--- config.mk ---
export PLATFORM = ihp-sg13g2
export DESIGN_NAME = fast_corner_fifo
export DESIGN_NICKNAME = d
export VERILOG_FILES = /design/src/rtl/fast_pkg.sv /design/src/rtl/fast_sync_fifo.sv /design/src/rtl/fast_corner_fifo.sv
export SDC_FILE = /design/constraint.sdc
export NUM_CORES = 2
export LEC_CHECK = 0
export ABC_AREA = 1
export ABC_CLOCK_PERIOD_IN_PS = 4500
export BUFFER_PORTS_ARGS = -buffer_cell sg13g2_buf_2
export CAP_MARGIN = 0
export CORE_MARGIN = 25
export CORE_UTILIZATION = 40
export DETAILED_ROUTE_END_ITERATION = 8
export GPL_ROUTABILITY_DRIVEN = 0
export GPL_TIMING_DRIVEN = 0
export PLACE_DENSITY = 0.54
export SLEW_MARGIN = 20
export SYNTH_ARGS = -nofsm -noshare
export SYNTH_HDL_FRONTEND = slang
export SYNTH_SLANG_ARGS = --single-unit
--- constraint.sdc ---
create_clock -name clk -period 4.5 [get_ports clk]
set_clock_uncertainty 0.15 [all_clocks]
set_input_delay 0.45 -clock clk [delete_from_list [all_inputs] [get_ports clk]]
set_output_delay 0.45 -clock clk [all_outputs]
set_load 0.005 [all_outputs]
--- src/rtl/fast_pkg.sv ---
// Shared widths, entry field layout and FSM encoding for the FAST corner FIFO.
package fast_pkg;

  localparam int COORD_W = 10;
  localparam int SCORE_W = 13;
  localparam int ENTRY_W = 34;

  localparam int EOF_BIT = 33;
  localparam int X_LSB   = 23;
  localparam int Y_LSB   = 13;
  localparam int S_LSB   = 0;

  typedef enum logic {
    S_RUN = 1'b0,
    S_EOF = 1'b1
  } fsm_state_t;

  function automatic logic [ENTRY_W-1:0] pack_entry(
    input logic               eof,
    input logic [COORD_W-1:0] x,
    input logic [COORD_W-1:0] y,
    input logic [SCORE_W-1:0] s
  );
    return {eof, x, y, s};
  endfunction

endpackage

--- src/rtl/fast_sync_fifo.sv ---
// Synchronous FIFO with show-ahead output; pointers carry one wrap bit so full/empty
// are told apart by the MSB compare.
module fast_sync_fifo #(
  parameter int WIDTH = 34,
  parameter int DEPTH = 64
) (
  input  logic                     clk,
  input  logic                     rst,
  input  logic                     wr_en,
  input  logic [WIDTH-1:0]         wr_data,
  input  logic                     rd_en,
  output logic [WIDTH-1:0]         rd_data,
  output logic [$clog2(DEPTH):0]   count,
  output logic [$clog2(DEPTH):0]   free
);

  localparam int AW = $clog2(DEPTH);
  localparam int PW = AW + 1;

  logic [WIDTH-1:0] mem [DEPTH];
  logic [AW:0]      wr_ptr;
  logic [AW:0]      rd_ptr;
  logic             empty;
  logic             full;
  logic             rd_fire;
  logic             wr_fire;

  assign empty   = (wr_ptr == rd_ptr);
  assign full    = (wr_ptr[AW] != rd_ptr[AW]) && (wr_ptr[AW-1:0] == rd_ptr[AW-1:0]);
  assign rd_fire = rd_en && !empty;
  // A write into a full FIFO is legal when the same cycle frees the head slot.
  assign wr_fire = wr_en && (!full || rd_fire);
  assign count   = wr_ptr - rd_ptr;
  assign free    = PW'(DEPTH) - count;
  assign rd_data = empty ? '0 : mem[rd_ptr[AW-1:0]];

  always_ff @(posedge clk or negedge rst) begin
    if (!rst) begin
      wr_ptr <= '0;
      rd_ptr <= '0;
    end else begin
      if (wr_fire) wr_ptr <= wr_ptr + PW'(1);
      if (rd_fire) rd_ptr <= rd_ptr + PW'(1);
    end
  end

  always_ff @(posedge clk) begin
    if (wr_fire) mem[wr_ptr[AW-1:0]] <= wr_data;
  end

endmodule

--- src/rtl/fast_corner_fifo.sv ---
// Buffers detected FAST corners and appends one end-of-frame marker per frame.
// Define FAST_CORNER_DROP_CNT_EN to add the saturating drop_cnt output.
module fast_corner_fifo
  import fast_pkg::*;
#(
  parameter int COL_NUM     = 640,
  parameter int ROW_NUM     = 480,
  parameter int FIFO_DEPTH  = 64,
  parameter int MAX_CORNERS = 1023
) (
  input  logic               clk,
  input  logic               rst,
  input  logic               ce,
  input  logic               iscorner,
  input  logic [COORD_W-1:0] x_coord,
  input  logic [COORD_W-1:0] y_coord,
  input  logic [SCORE_W-1:0] score,
  output logic               m_valid,
  input  logic               m_ready,
  output logic               m_eof,
  output logic [COORD_W-1:0] m_x,
  output logic [COORD_W-1:0] m_y,
  output logic [SCORE_W-1:0] m_score,
  output logic               overflow
`ifdef FAST_CORNER_DROP_CNT_EN
  ,
  output logic [15:0]        drop_cnt
`endif
);

  localparam int AW = $clog2(FIFO_DEPTH);
  localparam int FW = AW + 2;
  localparam logic [COORD_W-1:0] LAST_X     = COORD_W'(COL_NUM - 1);
  localparam logic [COORD_W-1:0] LAST_Y     = COORD_W'(ROW_NUM - 1);
  localparam logic [SCORE_W-1:0] CORNER_CAP = SCORE_W'(MAX_CORNERS);

  fsm_state_t         state_q;
  fsm_state_t         state_d;
  logic [SCORE_W-1:0] frame_cnt;
  logic [AW:0]        fifo_count;
  logic [AW:0]        fifo_free;
  logic [FW-1:0]      free_eff;
  logic [ENTRY_W-1:0] wr_data;
  logic [ENTRY_W-1:0] rd_data;
  logic               wr_en;
  logic               rd_en;
  logic               corner_req;
  logic               frame_end;
  logic               corner_acc;
  logic               corner_drop;
  logic               eof_wr;

  assign m_valid    = (fifo_count != '0);
  assign rd_en      = m_valid && m_ready;
  // Room is judged after this cycle's read so a full FIFO can still accept.
  assign free_eff   = {1'b0, fifo_free} + {{(AW+1){1'b0}}, rd_en};
  assign corner_req = ce && iscorner;
  assign frame_end  = ce && (x_coord == LAST_X) && (y_coord == LAST_Y);

  assign m_eof   = rd_data[EOF_BIT];
  assign m_x     = rd_data[X_LSB +: COORD_W];
  assign m_y     = rd_data[Y_LSB +: COORD_W];
  assign m_score = rd_data[S_LSB +: SCORE_W];

  fast_sync_fifo #(
    .WIDTH (ENTRY_W),
    .DEPTH (FIFO_DEPTH)
  ) u_fifo (
    .clk     (clk),
    .rst     (rst),
    .wr_en   (wr_en),
    .wr_data (wr_data),
    .rd_en   (rd_en),
    .rd_data (rd_data),
    .count   (fifo_count),
    .free    (fifo_free)
  );

  always_ff @(posedge clk or negedge rst) begin
    if (!rst) state_q <= S_RUN;
    else      state_q <= state_d;
  end

  // Corners keep one slot in reserve so the frame marker always fits.
  always_comb begin
    state_d     = state_q;
    wr_en       = 1'b0;
    wr_data     = '0;
    corner_acc  = 1'b0;
    corner_drop = 1'b0;
    eof_wr      = 1'b0;
    case (state_q)
      S_RUN: begin
        if (corner_req) begin
          if (free_eff >= FW'(2) && frame_cnt < CORNER_CAP) begin
            wr_en      = 1'b1;
            wr_data    = pack_entry(1'b0, x_coord, y_coord, score);
            corner_acc = 1'b1;
          end else begin
            corner_drop = 1'b1;
          end
        end
        if (frame_end) state_d = S_EOF;
      end
      S_EOF: begin
        corner_drop = corner_req;
        if (free_eff >= FW'(1)) begin
          wr_en   = 1'b1;
          wr_data = pack_entry(1'b1, '0, '0, frame_cnt);
          eof_wr  = 1'b1;
          state_d = S_RUN;
        end
      end
      default: state_d = S_RUN;
    endcase
  end

  always_ff @(posedge clk or negedge rst) begin
    if (!rst) begin
      frame_cnt <= '0;
      overflow  <= 1'b0;
    end else begin
      if (eof_wr)          frame_cnt <= '0;
      else if (corner_acc) frame_cnt <= frame_cnt + SCORE_W'(1);
      if (corner_drop)     overflow  <= 1'b1;
    end
  end

`ifdef FAST_CORNER_DROP_CNT_EN
  always_ff @(posedge clk or negedge rst) begin
    if (!rst)                                 drop_cnt <= '0;
    else if (corner_drop && drop_cnt != '1)   drop_cnt <= drop_cnt + 16'd1;
  end
`endif

endmodule

**After elaboration in Yosys (flattened, before gate mapping)**

Memory sizes are Yosys's and may differ from the RTL's.
Cells that the tools add are included.

- $lt $le $gt $ge: 3
- Bitwise operators: 1
- Reductions and logical operators: 13
- Mux-type cells: 21
- Equality and inequality tests: 5
- Add/sub/neg operators: 6

Operators with widths:

| operator | count |
|---|---|
| $mux W34 | 2 |
| $pmux W34 S2 | 1 |
| $mux W33 | 2 |
| $mux W13 | 2 |
| $add A7 B1 Y7 const B | 2 |
| $add A13 B1 Y13 const B | 1 |
| $lt A13 B10 Y1 const B | 1 |
| $mux W1 | 11 |
| $eq A10 B10 Y1 const B | 1 |
| $eq A10 B9 Y1 const B | 1 |
| $add A7 B1 Y8 | 1 |
| $ge A8 B1 Y1 const B | 1 |
| $ge A8 B2 Y1 const B | 1 |
| $logic_and A1 B1 Y1 | 8 |
| $eq A7 B7 Y1 | 1 |
| $reduce_bool A7 Y1 | 1 |
| $sub A7 B7 Y7 | 1 |
| $sub A7 B7 Y7 const A | 1 |
| $eq A6 B6 Y1 | 1 |
| $pmux W1 S2 | 3 |
| $logic_not A1 Y1 | 2 |
| $reduce_bool A2 Y1 | 1 |
| $logic_or A1 B1 Y1 | 1 |
| $ne A1 B1 Y1 | 1 |
| $not A1 Y1 | 1 |

- Flip-flop bits (word level): 29
- Memories kept: 1
- RAM bits: 2176
- Input port bits: 38
- Logic and storage cells: 55

Memory list:

| name | words | width | read ports | clocked after memory_dff | write ports | line | text |
|---|---|---|---|---|---|---|---|
| u_fifo.mem | 64 | 34 | 1 | 0 | 1 | fast_sync_fifo.sv:20 | `logic [WIDTH-1:0] mem [DEPTH];` |

**Logic depth before layout (Yosys ltp)**

- Word-level depth: 12
- Depth in mapped cells: 28
- Mapped depth without buffers: 20

**Cells and area by module**

A second synthesis with hierarchy kept.

- Cells, all modules: 14234
- Area, all modules: 227965.1 sq um

Modules (own cells, without submodules):

| module | area an instance (sq um) | seq. area each (sq um) | instances | cells each |
|---|---|---|---|---|
| fast_sync_fifo | 225816.8 | 107285.5 | 1 | 14051 |
| fast_corner_fifo | 2148.2 | 734.8 | 1 | 183 |

**Worst setup path after synthesis**

OpenSTA, ideal clock, no wires.

- Kind: reg2reg
- Start point: register u_fifo.wr_ptr[3]
- End point: memory u_fifo.mem[24][9]
- Cell stages (with the launch flop): 29
- Setup slack: 2.279 ns
- Library setup time: 0.118 ns
- Required time: 4.232 ns
- Arrival: 1.952 ns
- Buffers on the path: 9
- Cells stage by stage: dfrbpq_1 > buf_16 > inv_8 > nand2_1 > buf_4 > nand2_2 > inv_2 > nand2_2 > nor2_2 > nand2_2 > inv_2 > buf_8 > nor2_2 > nand2_2 > a21oi_2 > nand2_2 > nor2_2 > nand2_2 > nand3_1 > buf_8 > nand2_2 > buf_16 > buf_16 > buf_16 > nand4_1 > buf_8 > buf_16 > nand2_2 > nand2_2

- Longest elaborated chain between the ends: 12
- Elaborated cells on any way between the ends: 26
- Those cells by class: add/sub (3); order compare (2); eq/ne (2); mux (10); reduce/logical (9)

RTL lines:

| item | line | text |
|---|---|---|
| start: declaration | fast_sync_fifo.sv:21 | `logic [AW:0] wr_ptr;` |
| start signal: assignment | fast_sync_fifo.sv:42 | `if (wr_fire) wr_ptr <= wr_ptr + PW'(1);` |
| $sub A7 B7 Y7 * | fast_sync_fifo.sv:33 | `assign count = wr_ptr - rd_ptr;` |
| $reduce_bool A7 Y1 * | fast_corner_fifo.sv:53 | `assign m_valid = (fifo_count != '0);` |
| named net m_valid | fast_corner_fifo.sv:18 | `output logic m_valid,` |
| $logic_and A1 B1 Y1 * | fast_corner_fifo.sv:54 | `assign rd_en = m_valid && m_ready;` |
| $add A7 B1 Y8 | fast_corner_fifo.sv:56 | `assign free_eff = {1'b0, fifo_free} + {{(AW+1){1'b0}}, rd_en};` |
| $ge A8 B2 Y1 | fast_corner_fifo.sv:95 | `if (free_eff >= FW'(2) && frame_cnt < CORNER_CAP) begin` |
| $logic_and A1 B1 Y1 | fast_corner_fifo.sv:95 |  |
| $mux W1 | fast_corner_fifo.sv:95 |  |
| $mux W1 | fast_corner_fifo.sv:94 | `if (corner_req) begin` |
| $pmux W1 S2 | fast_corner_fifo.sv:92 | `case (state_q)` |
| $logic_and A1 B1 Y1 | fast_sync_fifo.sv:32 | `assign wr_fire = wr_en && (!full \|\| rd_fire);` |
| $mux W1 | fast_sync_fifo.sv:48 | `if (wr_fire) mem[wr_ptr[AW-1:0]] <= wr_data;` |
| $mux W1 (not written as such) | fast_sync_fifo.sv:48 |  |
| end: declaration | fast_sync_fifo.sv:20 |  |

The timed path passes the listed nets; every way through them passes the cells marked *.

**Worst setup path after layout**

- Start point: register u_fifo.rd_ptr[4]
- End point: memory u_fifo.mem[30][13]

- Longest elaborated chain between the ends: 12
- Elaborated cells on any way between the ends: 25
- Those cells by class: add/sub (3); order compare (2); eq/ne (2); mux (9); reduce/logical (9)

RTL lines:

| item | line | text |
|---|---|---|
| start: declaration | fast_sync_fifo.sv:22 | `logic [AW:0] rd_ptr;` |
| start signal: assignment | fast_sync_fifo.sv:43 | `if (rd_fire) rd_ptr <= rd_ptr + PW'(1);` |
| parallel branches: the longest is 12 deep, another holds $add A7 B1 Y8 | - |  |

Several ways; the timed one is not identified.

==> flow_summary.toml <==
[route]
wl_metal2_mm = 410
drt-initial-drc-count = 25000
ant_nets = 0
viasPerCell = 7.20
wl_metal4_mm = 218
num_vias = 127000
drc = 0
wl_metal3_mm = 524
routed_wl_mm = 1230
drt_pass1_iterations = 7
wl_per_cell_um = 69.6

[setup_path]
crit_family = "buffers and inverters"
crit_required_ns = 4.74
path_class = "reg -> reg"
startpoint_type = "flip-flop"
reg2reg_depth = 29
r2r-start = "u_fifo.rd_ptr[4]"
end_kind = "flip-flop"
reg2reg_to = "u_fifo.mem[30][13]"
cp-startpoint = "u_fifo.rd_ptr[4]"
crit_buf_inv = 14
reg2reg_slack_ns = -0.19
crit_slowest_cell = "buf_1"
max_stage_delay_ns = 0.64
worstPathMaxFanout = 8
worstPathArrival_ns = 4.93

[power]
finalPower_mw = 77.6
power_density_nw_per_um2 = 294
power_leakage_nw = 18800
ir_worst_vdd_v = 0.0303

[yosys]
avgSynthCellArea_um2 = 16.0
synth_cell_types = 33
synth-xor-area-share = 0.00107
ys_warn_count = 1
synthCells = 13600
ys_seq_area_frac = 0.496
ys_dominant_reg_cell = "dfrbpq_1"
ys_ff_latch = 2205
synth_comb_area_leader = "simple AND/OR/NAND/NOR gates"
synthMuxAreaShare = 0.00158
synth_compound_area_frac = 0.0448
syn_area_um2 = 218000
synthSimpleGateAreaFrac = 0.348

[place]
port_buffers = 73
place_hpwl_mm = 974

[layout]
final_common_cell = "nand2_1"
num-nets-final = 17400
postLayoutCoreUtil = 0.488
layout-drive-gt1-share = 0.184
syn_to_final_growth_pct = 21.0
layout_common_cells = "nand2_1 (5041), dfrbpq_1 (2205), tiehi (2176), nand3_1 (1408), nand2_2 (1367)"

[grt]
overflow = 0
antenna_found_initial = 168
first_global_vias = 106000
grt_pass1_wl_mm = 1460
grt_usage = 0.243
grt_max_degree = 17

[clock_network]
cts_sinks = 2205
root_buffer = "buf_16"
clk_path_buf_depth = 4
clkTransAtPathRegs_ns = 0.03
htree_num_levels = 6
cts_tree = "done"
clk_latency_ns = 0.54
cts_buffers = 345

[job]
cap_violations = 2

[sta]
drv_slew = 0
fmax_ghz = 0.213
setup_ws_ns = -0.186
drv_fanout = 58
period_needed_ns = 4.69
setup_viol = 29
tightest_slew_ns = 1.37
relSlewSlack = 0.452
hold_viol = 0
period_share = 1.04

[floorplan]
dieHeight_um = 788
design.core.area_um2 = 541000
start_util = 0.403
boundaryPins = 74
die_w_um = 788
die_area_um2 = 621000
n_tap_cell = 0
rows = 194

[min_path]
hold_end = "u_fifo.mem[13][25]"
whs_path_depth = 2
hp-class = "reg -> reg"
worst_hold_startpoint = "u_fifo.mem[13][25]"

[run_status]
status = "finished with violations"
violations = "capacitance limit, fanout limit, setup timing"
-- logic make-up after synthesis --
kind of cell,after synthesis
simple gates,9055
xor+xnor,16
flops,2205
compound gates,1003
other cells,1
mux,19
buf+inv,1350
-- per-stage QoR --
step | instance area [um^2] | setup TNS [ns] | instances | hold WS, ns | setup slack (ns)
5_1_grt | 263000 | -0.0356 | 17500 | 0.0307 | -0.0219
4_1_cts | 262000 | -0.101 | 17400 | 0.00737 | -0.0398
3_3_place_gp | 234000 | -8.54 | 15900 | 0.126 | -0.713
6_report | 264000 | -1.26 | 17600 | 0.135 | -0.186
2_1_floorplan | 234000 | 0 | 15800 | 0.114 | 2.28
3_5_place_dp | 242000 | -335.17 | 17000 | 0.129 | -1.72
-- state kept, by name, summed over array words and instances (netlist names) --
register and cells:
overflow 1, state_q 1, frame_cnt 13, u_fifo.mem 2176
u_fifo.wr_ptr 7, u_fifo.rd_ptr 7
-- metal layers --
metal / track usage / part of all wire / up-vias
Metal1: - / - / 50700
Metal2: 0.452 / 0.33 / 59000
Metal3: 0.397 / 0.43 / 13600
Metal4: 0.0994 / 0.18 / 3431
Metal5: 0.0354 / 0.060 / -
-- worst max-delay path by stage --
stage	cells past startpoint	slack, ns	to
6_report	29	-0.19	u_fifo.mem[30][13]
2_1_floorplan	28	2.28	u_fifo.mem[24][9]
4_1_cts	14	-0.04	m_y[8]
3_5_place_dp	19	-1.72	m_y[6]
3_3_place_gp	12	-0.71	m_y[9]
5_1_grt	13	-0.02	m_x[5]
-- worst register-to-register path: cells and delay by family, from the launching register on --
kind	cells	stage delay (ns)
buffers and inverters	14	2.67
AND/OR/NAND/NOR	14	1.48
flip-flops	1	0.18
AO/OA/AOI/OAI	1	0.04
-- area by class of cell --
| type | count | area [um^2] |
|---|---|---|
| Fill cell | 31900 | 277000 |
| Antenna cell | 242 | 1320 |
| Multi-Input combinational cell | 10100 | 86200 |
| Tie cell | 2176 | 15800 |
| Clock buffer | 390 | 17700 |
| Buffer | 1256 | 23500 |
| Timing Repair Buffer | 1155 | 10400 |
| Inverter | 93 | 695 |
| Sequential cell | 2205 | 108000 |
-- cell usage after synthesis, types with 4 or more instances --
cell | count | area (um^2)
mux2_1 | 19 | 345
and2_1 | 4 | 36.3
dfrbpq_1 | 2205 | 108000
a221oi_1 | 55 | 798
buf_4 | 178 | 2580
inv_8 | 6 | 109
inv_4 | 13 | 142
inv_1 | 54 | 294
nor3_1 | 34 | 308
o21ai_1 | 326 | 2960
nand3_1 | 1408 | 12800
nor2_2 | 7 | 76.2
nand2_2 | 1366 | 14900
inv_2 | 20 | 145
a21oi_1 | 435 | 3950
a21o_1 | 11 | 140
nand2b_1 | 993 | 9010
nor2b_2 | 56 | 711
buf_1 | 464 | 3370
buf_8 | 393 | 9270
nor2_1 | 55 | 399
xnor2_1 | 14 | 203
nor2b_1 | 15 | 136
a22oi_1 | 175 | 1900
nand4_1 | 60 | 653
buf_2 | 62 | 562
nand2_1 | 5042 | 36600
nand3b_1 | 12 | 152
buf_16 | 160 | 7260
-- power breakdown --
| group | switching [mW] | internal (mW) |
|---|---|---|
| registers | 0.0100 | 26.6 |
| logic | 26.5 | 4.83 |
| clock network | 7.10 | 12.6 |
-- repair_timing --
item / CTS / global route
gates cloned: 0 / 0
hold buffers: 22 / 0
resized for setup: 560 / 104
endpoints found under the hold margin: 20 / 0
setup buffers: 0 / 1
setup endpoints to repair: 872 / 563
pin swaps: 20 / 28
Power figures use the tool's default switching activity.
